`config.mk`:
```
export PLATFORM = asap7
export DESIGN_NAME = health_bar_controller_flat
export DESIGN_NICKNAME = d
export VERILOG_FILES = /design/src/rtl/health_pkg.sv /design/src/rtl/health_bar_controller_if.sv /design/src/rtl/bar_geometry.sv /design/src/rtl/health_bar_controller.sv /design/src/flat_wrapper.sv
export SDC_FILE = /design/constraint.sdc
export NUM_CORES = 1
export LEC_CHECK = 0
export ABC_CLOCK_PERIOD_IN_PS = 450
export BUFFER_PORTS_ARGS = -buffer_cell BUFx2_ASAP7_75t_R
export CAP_MARGIN = 20
export CORE_ASPECT_RATIO = 1.5
export CORE_MARGIN = 1.5
export CORE_UTILIZATION = 50
export CORNER = BC
export CTS_BUF_LIST = BUFx4_ASAP7_75t_R
export DETAILED_ROUTE_END_ITERATION = 10
export PLACE_DENSITY = 0.74
export SYNTH_ARGS = -nofsm -noshare
export SYNTH_HDL_FRONTEND = slang
export SYNTH_HIERARCHICAL = 1
export SYNTH_MINIMUM_KEEP_SIZE = 0
export SYNTH_SLANG_ARGS = --single-unit
```
`constraint.sdc`:
```
# times in ps, capacitances in fF
create_clock -name clk -period 450 [get_ports clk]
set_input_delay 90 -clock clk [delete_from_list [all_inputs] [get_ports clk]]
set_output_delay 90 -clock clk [all_outputs]
set_load 5 [all_outputs]
```
`src/rtl/health_pkg.sv`:
```
// Shared types and defaults for the health bar controller: FSM encoding,
// HP width, default HP and bar geometry, and the HP-to-pixel length helper.
package health_pkg;

  localparam int HP_W  = 8;
  localparam int PIX_W = 12;

  typedef logic [HP_W-1:0]  hp_t;
  typedef logic [PIX_W-1:0] pix_t;

  typedef enum logic [1:0] {
    ALIVE  = 2'd0,
    IFRAME = 2'd1,
    DEAD   = 2'd2
  } hb_state_e;

  localparam int HP_MAX_DEF        = 92;
  localparam int DAMAGE_DEF        = 1;
  localparam int IFRAME_FRAMES_DEF = 2;
  localparam int BAR_X_DEF         = 256;
  localparam int BAR_Y_DEF         = 400;
  localparam int BAR_SCALE_DEF     = 1;
  localparam int BAR_H_DEF         = 20;
  localparam int BORDER_DEF        = 2;
  localparam int KR_DIV_DEF        = 30;

  // Pixel length of a bar segment holding `v` HP points.
  function automatic pix_t hp_to_len(input hp_t v, input int scale);
    return pix_t'(v) * pix_t'(scale);
  endfunction

endpackage

```
`src/rtl/health_bar_controller_if.sv`:
```
// Frame/hit/heal inputs, pixel coordinates and health/bar outputs of the
// health bar controller. master = stimulus side, slave = controller side.
interface health_bar_controller_if;
  import health_pkg::*;

  logic       frame_tick;
  logic       is_trigger_player;
  logic       heal_valid;
  hp_t        heal_amount;
  logic [9:0] x;
  logic [9:0] y;
  hp_t        hp;
  logic       dead;
  logic       invulnerable;
  logic       healt_bar_signal;
  logic       healt_bar_border_signal;
  logic       karma_bar_signal;

  modport master (
    output frame_tick, is_trigger_player, heal_valid, heal_amount, x, y,
    input  hp, dead, invulnerable, healt_bar_signal, healt_bar_border_signal,
           karma_bar_signal
  );

  modport slave (
    input  frame_tick, is_trigger_player, heal_valid, heal_amount, x, y,
    output hp, dead, invulnerable, healt_bar_signal, healt_bar_border_signal,
           karma_bar_signal
  );

endinterface

```
`src/rtl/bar_geometry.sv`:
```
// Pure combinational hit-test for a horizontal bar: a solid part
// [0, solid_len), a trailing segment [solid_len, bar_len) and a border ring
// BORDER pixels thick around the BAR_W x BAR_H interior.
module bar_geometry
  import health_pkg::*;
#(
  parameter int BAR_X  = BAR_X_DEF,
  parameter int BAR_Y  = BAR_Y_DEF,
  parameter int BAR_W  = HP_MAX_DEF * BAR_SCALE_DEF,
  parameter int BAR_H  = BAR_H_DEF,
  parameter int BORDER = BORDER_DEF
) (
  input  logic [9:0] x,
  input  logic [9:0] y,
  input  pix_t       solid_len,
  input  pix_t       bar_len,
  output logic       solid,
  output logic       seg,
  output logic       border
);

  localparam pix_t X0 = pix_t'(BAR_X);
  localparam pix_t X1 = pix_t'(BAR_X + BAR_W);
  localparam pix_t Y0 = pix_t'(BAR_Y);
  localparam pix_t Y1 = pix_t'(BAR_Y + BAR_H);
  localparam pix_t BD = pix_t'(BORDER);

  // Coordinates widened so the left/top border test never underflows.
  pix_t xe, ye;
  logic in_interior, in_outer;

  assign xe = pix_t'(x);
  assign ye = pix_t'(y);

  assign in_interior = (xe >= X0) && (xe < X1) && (ye >= Y0) && (ye < Y1);
  assign in_outer    = (xe + BD >= X0) && (xe < X1 + BD) &&
                       (ye + BD >= Y0) && (ye < Y1 + BD);

  assign solid  = in_interior && (xe < X0 + solid_len);
  assign seg    = in_interior && (xe >= X0 + solid_len) && (xe < X0 + bar_len);
  assign border = in_outer && !in_interior;

endmodule

```
`src/rtl/health_bar_controller.sv`:
```
// Player HP tracker with per-frame damage, invulnerability frames and heal,
// plus zero-latency health bar pixel generation.
// Optional karma drain is enabled by defining HEALTH_BAR_KARMA_EN.
module health_bar_controller
  import health_pkg::*;
#(
  parameter int HP_MAX        = HP_MAX_DEF,
  parameter int DAMAGE        = DAMAGE_DEF,
  parameter int IFRAME_FRAMES = IFRAME_FRAMES_DEF,
  parameter int BAR_X         = BAR_X_DEF,
  parameter int BAR_Y         = BAR_Y_DEF,
  parameter int BAR_SCALE     = BAR_SCALE_DEF,
  parameter int BAR_H         = BAR_H_DEF,
  parameter int BORDER        = BORDER_DEF,
  parameter int KR_DIV        = KR_DIV_DEF
) (
  input logic                    clk,
  input logic                    reset,
  health_bar_controller_if.slave bus
);

  localparam hp_t HP_MAX_V = hp_t'(HP_MAX);
  localparam hp_t DAMAGE_V = hp_t'(DAMAGE);
  localparam hp_t IFR_V    = hp_t'(IFRAME_FRAMES);
  localparam hp_t ONE      = hp_t'(1);

  hb_state_e   state_q, state_d;
  hp_t         hp_q, hp_d;
  hp_t         iframe_q, iframe_d;
  logic        hit_q, hit_d;
  logic        dead_q, dead_d;
  logic        inv_q, inv_d;
  logic        hit_now;
  logic [HP_W:0] heal_sum;
  pix_t        solid_len, bar_len;

`ifdef HEALTH_BAR_KARMA_EN
  localparam hp_t KR_LAST = hp_t'(KR_DIV - 1);
  hp_t           kr_q, kr_d;
  hp_t           krdiv_q, krdiv_d;
  logic [HP_W:0] kr_sum;
`endif

  // State register; reset restores full HP and drops any pending hit.
  // NOTE: sequential state uses non-blocking assignments so every register
  // samples pre-edge values regardless of statement order.
  always_ff @(posedge clk or posedge reset) begin
    if (reset) begin
      state_q  <= ALIVE;
      hp_q     <= HP_MAX_V;
      iframe_q <= '0;
      hit_q    <= 1'b0;
      dead_q   <= 1'b0;
      inv_q    <= 1'b0;
`ifdef HEALTH_BAR_KARMA_EN
      kr_q     <= '0;
      krdiv_q  <= '0;
`endif
    end else begin
      state_q  <= state_d;
      hp_q     <= hp_d;
      iframe_q <= iframe_d;
      hit_q    <= hit_d;
      dead_q   <= dead_d;
      inv_q    <= inv_d;
`ifdef HEALTH_BAR_KARMA_EN
      kr_q     <= kr_d;
      krdiv_q  <= krdiv_d;
`endif
    end
  end

  // Next-state: frame-boundary damage/iframe/death, then same-cycle heal.
  // NOTE: every variable gets a default first so no path leaves it
  // unassigned, which would otherwise infer a latch.
  always_comb begin
    state_d  = state_q;
    hp_d     = hp_q;
    iframe_d = iframe_q;
    heal_sum = '0;
    // A trigger on the tick cycle itself belongs to the frame ending now.
    hit_now  = hit_q | bus.is_trigger_player;
    hit_d    = hit_now;
`ifdef HEALTH_BAR_KARMA_EN
    kr_d     = kr_q;
    krdiv_d  = krdiv_q;
    kr_sum   = '0;
`endif

    if (bus.frame_tick) begin
      hit_d = 1'b0;
      case (state_q)
        ALIVE: begin
          if (hit_now) begin
            if (hp_q <= DAMAGE_V) begin
              hp_d    = '0;
              state_d = DEAD;
`ifdef HEALTH_BAR_KARMA_EN
              kr_d    = '0;
`endif
            end else begin
`ifdef HEALTH_BAR_KARMA_EN
              // Damage parks in the karma pool, which never reaches hp.
              kr_sum = {1'b0, kr_q} + {1'b0, DAMAGE_V};
              kr_d   = (kr_sum > {1'b0, hp_q - ONE}) ? hp_q - ONE
                                                      : kr_sum[HP_W-1:0];
`else
              hp_d = hp_q - DAMAGE_V;
`endif
              if (IFRAME_FRAMES > 0) begin
                state_d  = IFRAME;
                iframe_d = IFR_V;
              end
            end
          end
        end
        IFRAME: begin
          iframe_d = iframe_q - ONE;
          if (iframe_q == ONE) state_d = ALIVE;
        end
        default: ;
      endcase

`ifdef HEALTH_BAR_KARMA_EN
      // Karma drains one point of hp every KR_DIV frames while alive.
      if (state_d != DEAD) begin
        if (krdiv_q == KR_LAST) begin
          krdiv_d = '0;
          if (kr_d != '0) begin
            hp_d = hp_d - ONE;
            kr_d = kr_d - ONE;
          end
        end else begin
          krdiv_d = krdiv_q + ONE;
        end
      end
`endif
    end

    // Heal lands after damage; death in the same cycle wins.
    if (bus.heal_valid && state_d != DEAD) begin
      heal_sum = {1'b0, hp_d} + {1'b0, bus.heal_amount};
      hp_d     = (heal_sum > {1'b0, HP_MAX_V}) ? HP_MAX_V : heal_sum[HP_W-1:0];
    end

    dead_d = (state_d == DEAD);
    inv_d  = (state_d == IFRAME);
  end

  assign bus.hp           = hp_q;
  assign bus.dead         = dead_q;
  assign bus.invulnerable = inv_q;

  // Without karma the trailing segment is empty, so karma_bar_signal is 0.
`ifdef HEALTH_BAR_KARMA_EN
  assign solid_len = hp_to_len(hp_q - kr_q, BAR_SCALE);
`else
  assign solid_len = hp_to_len(hp_q, BAR_SCALE);
`endif
  assign bar_len = hp_to_len(hp_q, BAR_SCALE);

  bar_geometry #(
    .BAR_X  (BAR_X),
    .BAR_Y  (BAR_Y),
    .BAR_W  (HP_MAX * BAR_SCALE),
    .BAR_H  (BAR_H),
    .BORDER (BORDER)
  ) u_bar_geometry (
    .x         (bus.x),
    .y         (bus.y),
    .solid_len (solid_len),
    .bar_len   (bar_len),
    .solid     (bus.healt_bar_signal),
    .seg       (bus.karma_bar_signal),
    .border    (bus.healt_bar_border_signal)
  );

endmodule

```
`src/flat_wrapper.sv`:
```
// flat-port wrapper written by rule: the top's interface ports become plain ports
module health_bar_controller_flat import health_pkg::*;
#(
  parameter int HP_MAX        = HP_MAX_DEF,
  parameter int DAMAGE        = DAMAGE_DEF,
  parameter int IFRAME_FRAMES = IFRAME_FRAMES_DEF,
  parameter int BAR_X         = BAR_X_DEF,
  parameter int BAR_Y         = BAR_Y_DEF,
  parameter int BAR_SCALE     = BAR_SCALE_DEF,
  parameter int BAR_H         = BAR_H_DEF,
  parameter int BORDER        = BORDER_DEF,
  parameter int KR_DIV        = KR_DIV_DEF
)
  (clk, reset, bus_frame_tick, bus_is_trigger_player, bus_heal_valid, bus_heal_amount, bus_x, bus_y, bus_hp, bus_dead, bus_invulnerable, bus_healt_bar_signal, bus_healt_bar_border_signal, bus_karma_bar_signal);
  health_bar_controller_if bus_i ();
  input logic clk;
  input logic reset;
  input wire logic [$bits(bus_i.frame_tick)-1:0] bus_frame_tick;
  input wire logic [$bits(bus_i.is_trigger_player)-1:0] bus_is_trigger_player;
  input wire logic [$bits(bus_i.heal_valid)-1:0] bus_heal_valid;
  input wire logic [$bits(bus_i.heal_amount)-1:0] bus_heal_amount;
  input wire logic [$bits(bus_i.x)-1:0] bus_x;
  input wire logic [$bits(bus_i.y)-1:0] bus_y;
  output wire logic [$bits(bus_i.hp)-1:0] bus_hp;
  output wire logic [$bits(bus_i.dead)-1:0] bus_dead;
  output wire logic [$bits(bus_i.invulnerable)-1:0] bus_invulnerable;
  output wire logic [$bits(bus_i.healt_bar_signal)-1:0] bus_healt_bar_signal;
  output wire logic [$bits(bus_i.healt_bar_border_signal)-1:0] bus_healt_bar_border_signal;
  output wire logic [$bits(bus_i.karma_bar_signal)-1:0] bus_karma_bar_signal;
  assign bus_i.frame_tick = bus_frame_tick;
  assign bus_i.is_trigger_player = bus_is_trigger_player;
  assign bus_i.heal_valid = bus_heal_valid;
  assign bus_i.heal_amount = bus_heal_amount;
  assign bus_i.x = bus_x;
  assign bus_i.y = bus_y;
  assign bus_hp = bus_i.hp;
  assign bus_dead = bus_i.dead;
  assign bus_invulnerable = bus_i.invulnerable;
  assign bus_healt_bar_signal = bus_i.healt_bar_signal;
  assign bus_healt_bar_border_signal = bus_i.healt_bar_border_signal;
  assign bus_karma_bar_signal = bus_i.karma_bar_signal;
  health_bar_controller #(.HP_MAX(HP_MAX), .DAMAGE(DAMAGE), .IFRAME_FRAMES(IFRAME_FRAMES), .BAR_X(BAR_X), .BAR_Y(BAR_Y), .BAR_SCALE(BAR_SCALE), .BAR_H(BAR_H), .BORDER(BORDER), .KR_DIV(KR_DIV)) u_core (.clk(clk), .reset(reset), .bus(bus_i));
endmodule
```
==> impl_metrics.csv <==
group,metric,value,unit
clock_network,cts_tree,"built",
floorplanning,die_h,13.1,µm
clock_network,clockRootBuffer,"BUFx4",
timing,finalSetupViolations,0,
cells_and_area,syn2layout_area_growth,20.9,%
clock_network,cts_buffer_depth,2,
global_route,grt_pass1_wl,1100,µm
floorplanning,coreArea,66.9,µm²
floorplanning,core.rowCount,37,
clock_network,postCtsHoldBufs,0,
synth,async_flop_share,1.00,
worst_setup_path,path_max_fanout,6,
synth,avgSynthCellArea,0.125,µm²
global_route,grt.total_usage,0.0633,
synth,syn_area,34.1,µm²
timing,final-hold-violation-count,0,
cells_and_area,finish.instance_area,41.3,µm²
cells_and_area,fin_nets,396,
timing,fin_crit_sh,0.883,
drt,drtIter0Drc,34,
synth,ys_warn_count,34,
cells_and_area,layoutNonFillerInstCount,434,
floorplanning,dieArea,128,µm²
cells_and_area,drive_gt1_frac,0.358,
clock_network,clock-sinks,21,
synth,synth_cells,274,
place,placed_area,40.9,µm²
cells_and_area,final_common_cell,"BUFx2",
cells_and_area,n_antenna_cell,0,
pwr,p_seq_frac,0.326,
drt,drt_wl_total,667,µm
worst_setup_path,cp.required,477,ps
clock_network,postCtsResizedCells,0,
worst_setup_path,cp_data_arrival_time,424,ps
job,max_cap_viol_count,0,
worst_setup_path,cp_cell_sequence,"AND2x2 > OA211x2 > AND2x2 > XNOR2x2 > NAND2x1 > FAx1 > OR2x2 > AND2x2 > AO22x1 > AOI221x1 > OR4x1 > AO22x2 > XNOR2x1 > AOI21x1 > AO211x2",
timing,rsz0062_at_grt,"false",
worst_setup_path,cp_common_cell,"AND2x2",
synth,synthAdderAreaFrac,0.0273,
timing,clock.fmax,2.52,GHz
pwr,irDropWorstVdd,1.28,mV
pwr,p_comb_frac,0.454,
place,dpl.hpwl,579,µm
clock_network,clkSlewWorstSetupHoldPaths,18,ps
timing,tns,0,ps
drt,dr.pass1.iters,4,
global_route,grt_start_max_net_pins,22,
place,gp_congestion,0.560,
run_status,status,"finished, final reports clean",
floorplanning,die_w,9.75,µm
global_route,overflow,0,
pwr,p_sw_frac,0.387,
pwr,intPower,0.114,mW
clock_network,htreeDepth,1,
worst_setup_path,crit_path_start_kind,"flop",
place,port_buffers,44,
hold_path,min_path_type,"reg2reg",
pwr,power.total,0.186,mW
timing,drv_slew,0,
timing,relSlewSlack,0.578,
pwr,power.density,4500,nW/µm²
drt,dr_total_vias,2668,
global_route,grt_pass1_vias,2596,
drt,drc,0,
worst_setup_path,cp_slowest_cell,"DFFASRHQNx1",
drt,routedWlPerCell,1.54,µm
drt,drtAntennaViolNets,0,
drt,drt-vias-per-instance,6.15,
synth,synthFlopType,"DFFASRHQNx1",
place,place_inst,430,
timing,skew,2.16,ps
timing,worst_pin_slew,135,ps
synth,synth_comb_area_leader,"simple AND/OR/NAND/NOR gates",
clock_network,insertion_delay,40,ps
worst_setup_path,endpoint_kind,"flop",
floorplanning,initial_core_util,0.510,
worst_setup_path,cpPeakStageDelay,58,ps
synth,synth_xor_area_frac,0.0952,
pwr,leakage,24.4,nW
timing,period_needed,398,ps
synth,ys_seq_area_frac,0.233,
pwr,switchingPower,0.0719,mW
synth,synth_seq_cells,21,
worst_setup_path,path_class,"reg2reg",
synth,netlist-cell-type-count,46,
floorplanning,ioPinCount,46,
cells_and_area,fillerInstances,425,
clock_network,numCtsBuffers,3,
synth,synth-simple-area-share,0.304,
cells_and_area,final_cell_mix,"BUFx2, INVx1, DFFASRHQNx1, TIEHIx1, TIELOx1",
pwr,power_frac_clock,0.220,
synth,synth-compound-area-share,0.268,
clock_network,cts_setup_buffers,0,
-- worst max-delay path, delay by kind of cell (launching register included) --
kind,cells,cell delay (ps)
AND/OR/NAND/NOR,6,126
XOR/XNOR,2,44
AO/OA/AOI/OAI,6,124
flip-flops,1,58
adder cells (fa/ha/maj),1,30
-- cell usage after synthesis (2+ instances only) --
master	count	share of area
AO22x1	2	0.0077
OA211x2	5	0.017
XNOR2x2	10	0.047
AO32x1	3	0.010
NOR3x1	4	0.019
AND3x1	19	0.049
BUFx6f	3	0.013
AO21x1	17	0.044
AOI211x1	4	0.020
XOR2x2	7	0.033
INVx1	40	0.051
AOI22x1	2	0.0085
OA22x2	5	0.021
OA21x2	12	0.036
NAND2x1	18	0.046
AND2x2	17	0.044
AO221x1	4	0.017
OR5x1	2	0.0068
OR2x2	4	0.010
XOR2x1	2	0.010
DFFASRHQNx1	21	0.23
FAx1	2	0.012
AND4x2	3	0.010
OR3x1	7	0.018
AND3x2	3	0.0090
AND4x1	5	0.015
NOR2x1	14	0.036
OAI21x1	4	0.014
OR4x1	2	0.0060
NAND3x1	2	0.0094
AO211x2	3	0.020
AOI21x1	8	0.027
MAJx2	4	0.015
AND5x1	4	0.014
-- area by class of cell --
cell class / count / area (µm²) / share of cell area
clock buffers: 3 / 0.306 / 0.00742
clock inverters: 1 / 0.0875 / 0.00212
multi-input cells: 206 / 23.7 / 0.574
tie cells: 42 / 1.84 / 0.0445
inverters: 41 / 1.84 / 0.0445
well taps: 74 / 2.16 / 0.0523
repair buffers: 46 / 3.38 / 0.0819
flip-flops and latches: 21 / 7.96 / 0.193
-- through the flow --
stage / setup slack (ps) / utilization / hold WS (ps)
finish: 52.5 / 0.617 / 47.5
global route: 38.5 / 0.617 / 49.3
CTS: 51.6 / 0.617 / 47.5
detailed placement: 14.7 / 0.611 / 47.2
global placement: 17.2 / 0.611 / 46.8
floorplan: 48.6 / - / 44.6
-- flip-flops by register name, summed over array words and instances (netlist names) --
name / flops
u_core/iframe_q: 8
u_core/bus.invulnerable: 1
u_core/state_q: 2
u_core/bus.dead: 1
u_core/bus.hp: 8
u_core/hit_q: 1
-- kinds of logic after synthesis --
family,Yosys count
other,2
flip-flops,21
buffers and inverters,45
AO/OA/AOI/OAI,74
adder cells (fa/ha/maj),6
AND/OR/NAND/NOR,106
XOR/XNOR,20
-- worst paths after layout --
| kind | start | depth (start not counted) | slack (ps) | end |
|---|---|---|---|---|
| setup / recovery | u_core/state_q[1] | 15 | 52 | u_core/bus.hp[0] |
| hold / removal | u_core/state_q[1] | 1 | 48 | u_core/state_q[1] |
| setup reg to reg | u_core/state_q[1] | 15 | 52 | u_core/bus.hp[0] |
| hold reg to reg | u_core/state_q[1] | 1 | 48 | u_core/state_q[1] |
| max in group asynchronous | reset | 2 | 317 | u_core/bus.hp[2] |
| min in group asynchronous | reset | 2 | 79 | u_core/bus.invulnerable |
-- power by group through the flow --
stage / Clock (mW) / Combinational (mW) / Sequential (mW)
2_1_floorplan: 0 / 0.0695 / 0.0614
6_report: 0.0408 / 0.0844 / 0.0606
5_1_grt: 0.0431 / 0.0884 / 0.0606
4_1_cts: 0.0415 / 0.0844 / 0.0605
3_5_place_dp: 0 / 0.0842 / 0.0622
3_3_place_gp: 0 / 0.0836 / 0.0621
-- per-layer routing --
metal | routed length [µm] | track usage | vias to the layer above
M1 | - | - | 1089
M2 | 227 | 0.112 | 1438
M3 | 369 | 0.152 | 116
M4 | 40 | 0.0127 | 25
M5 | 29 | 0.0253 | 0
M6 | 0 | 0 | 0
M7 | 0 | 0 | -
Note: power is estimated with default switching activity, not from simulation.
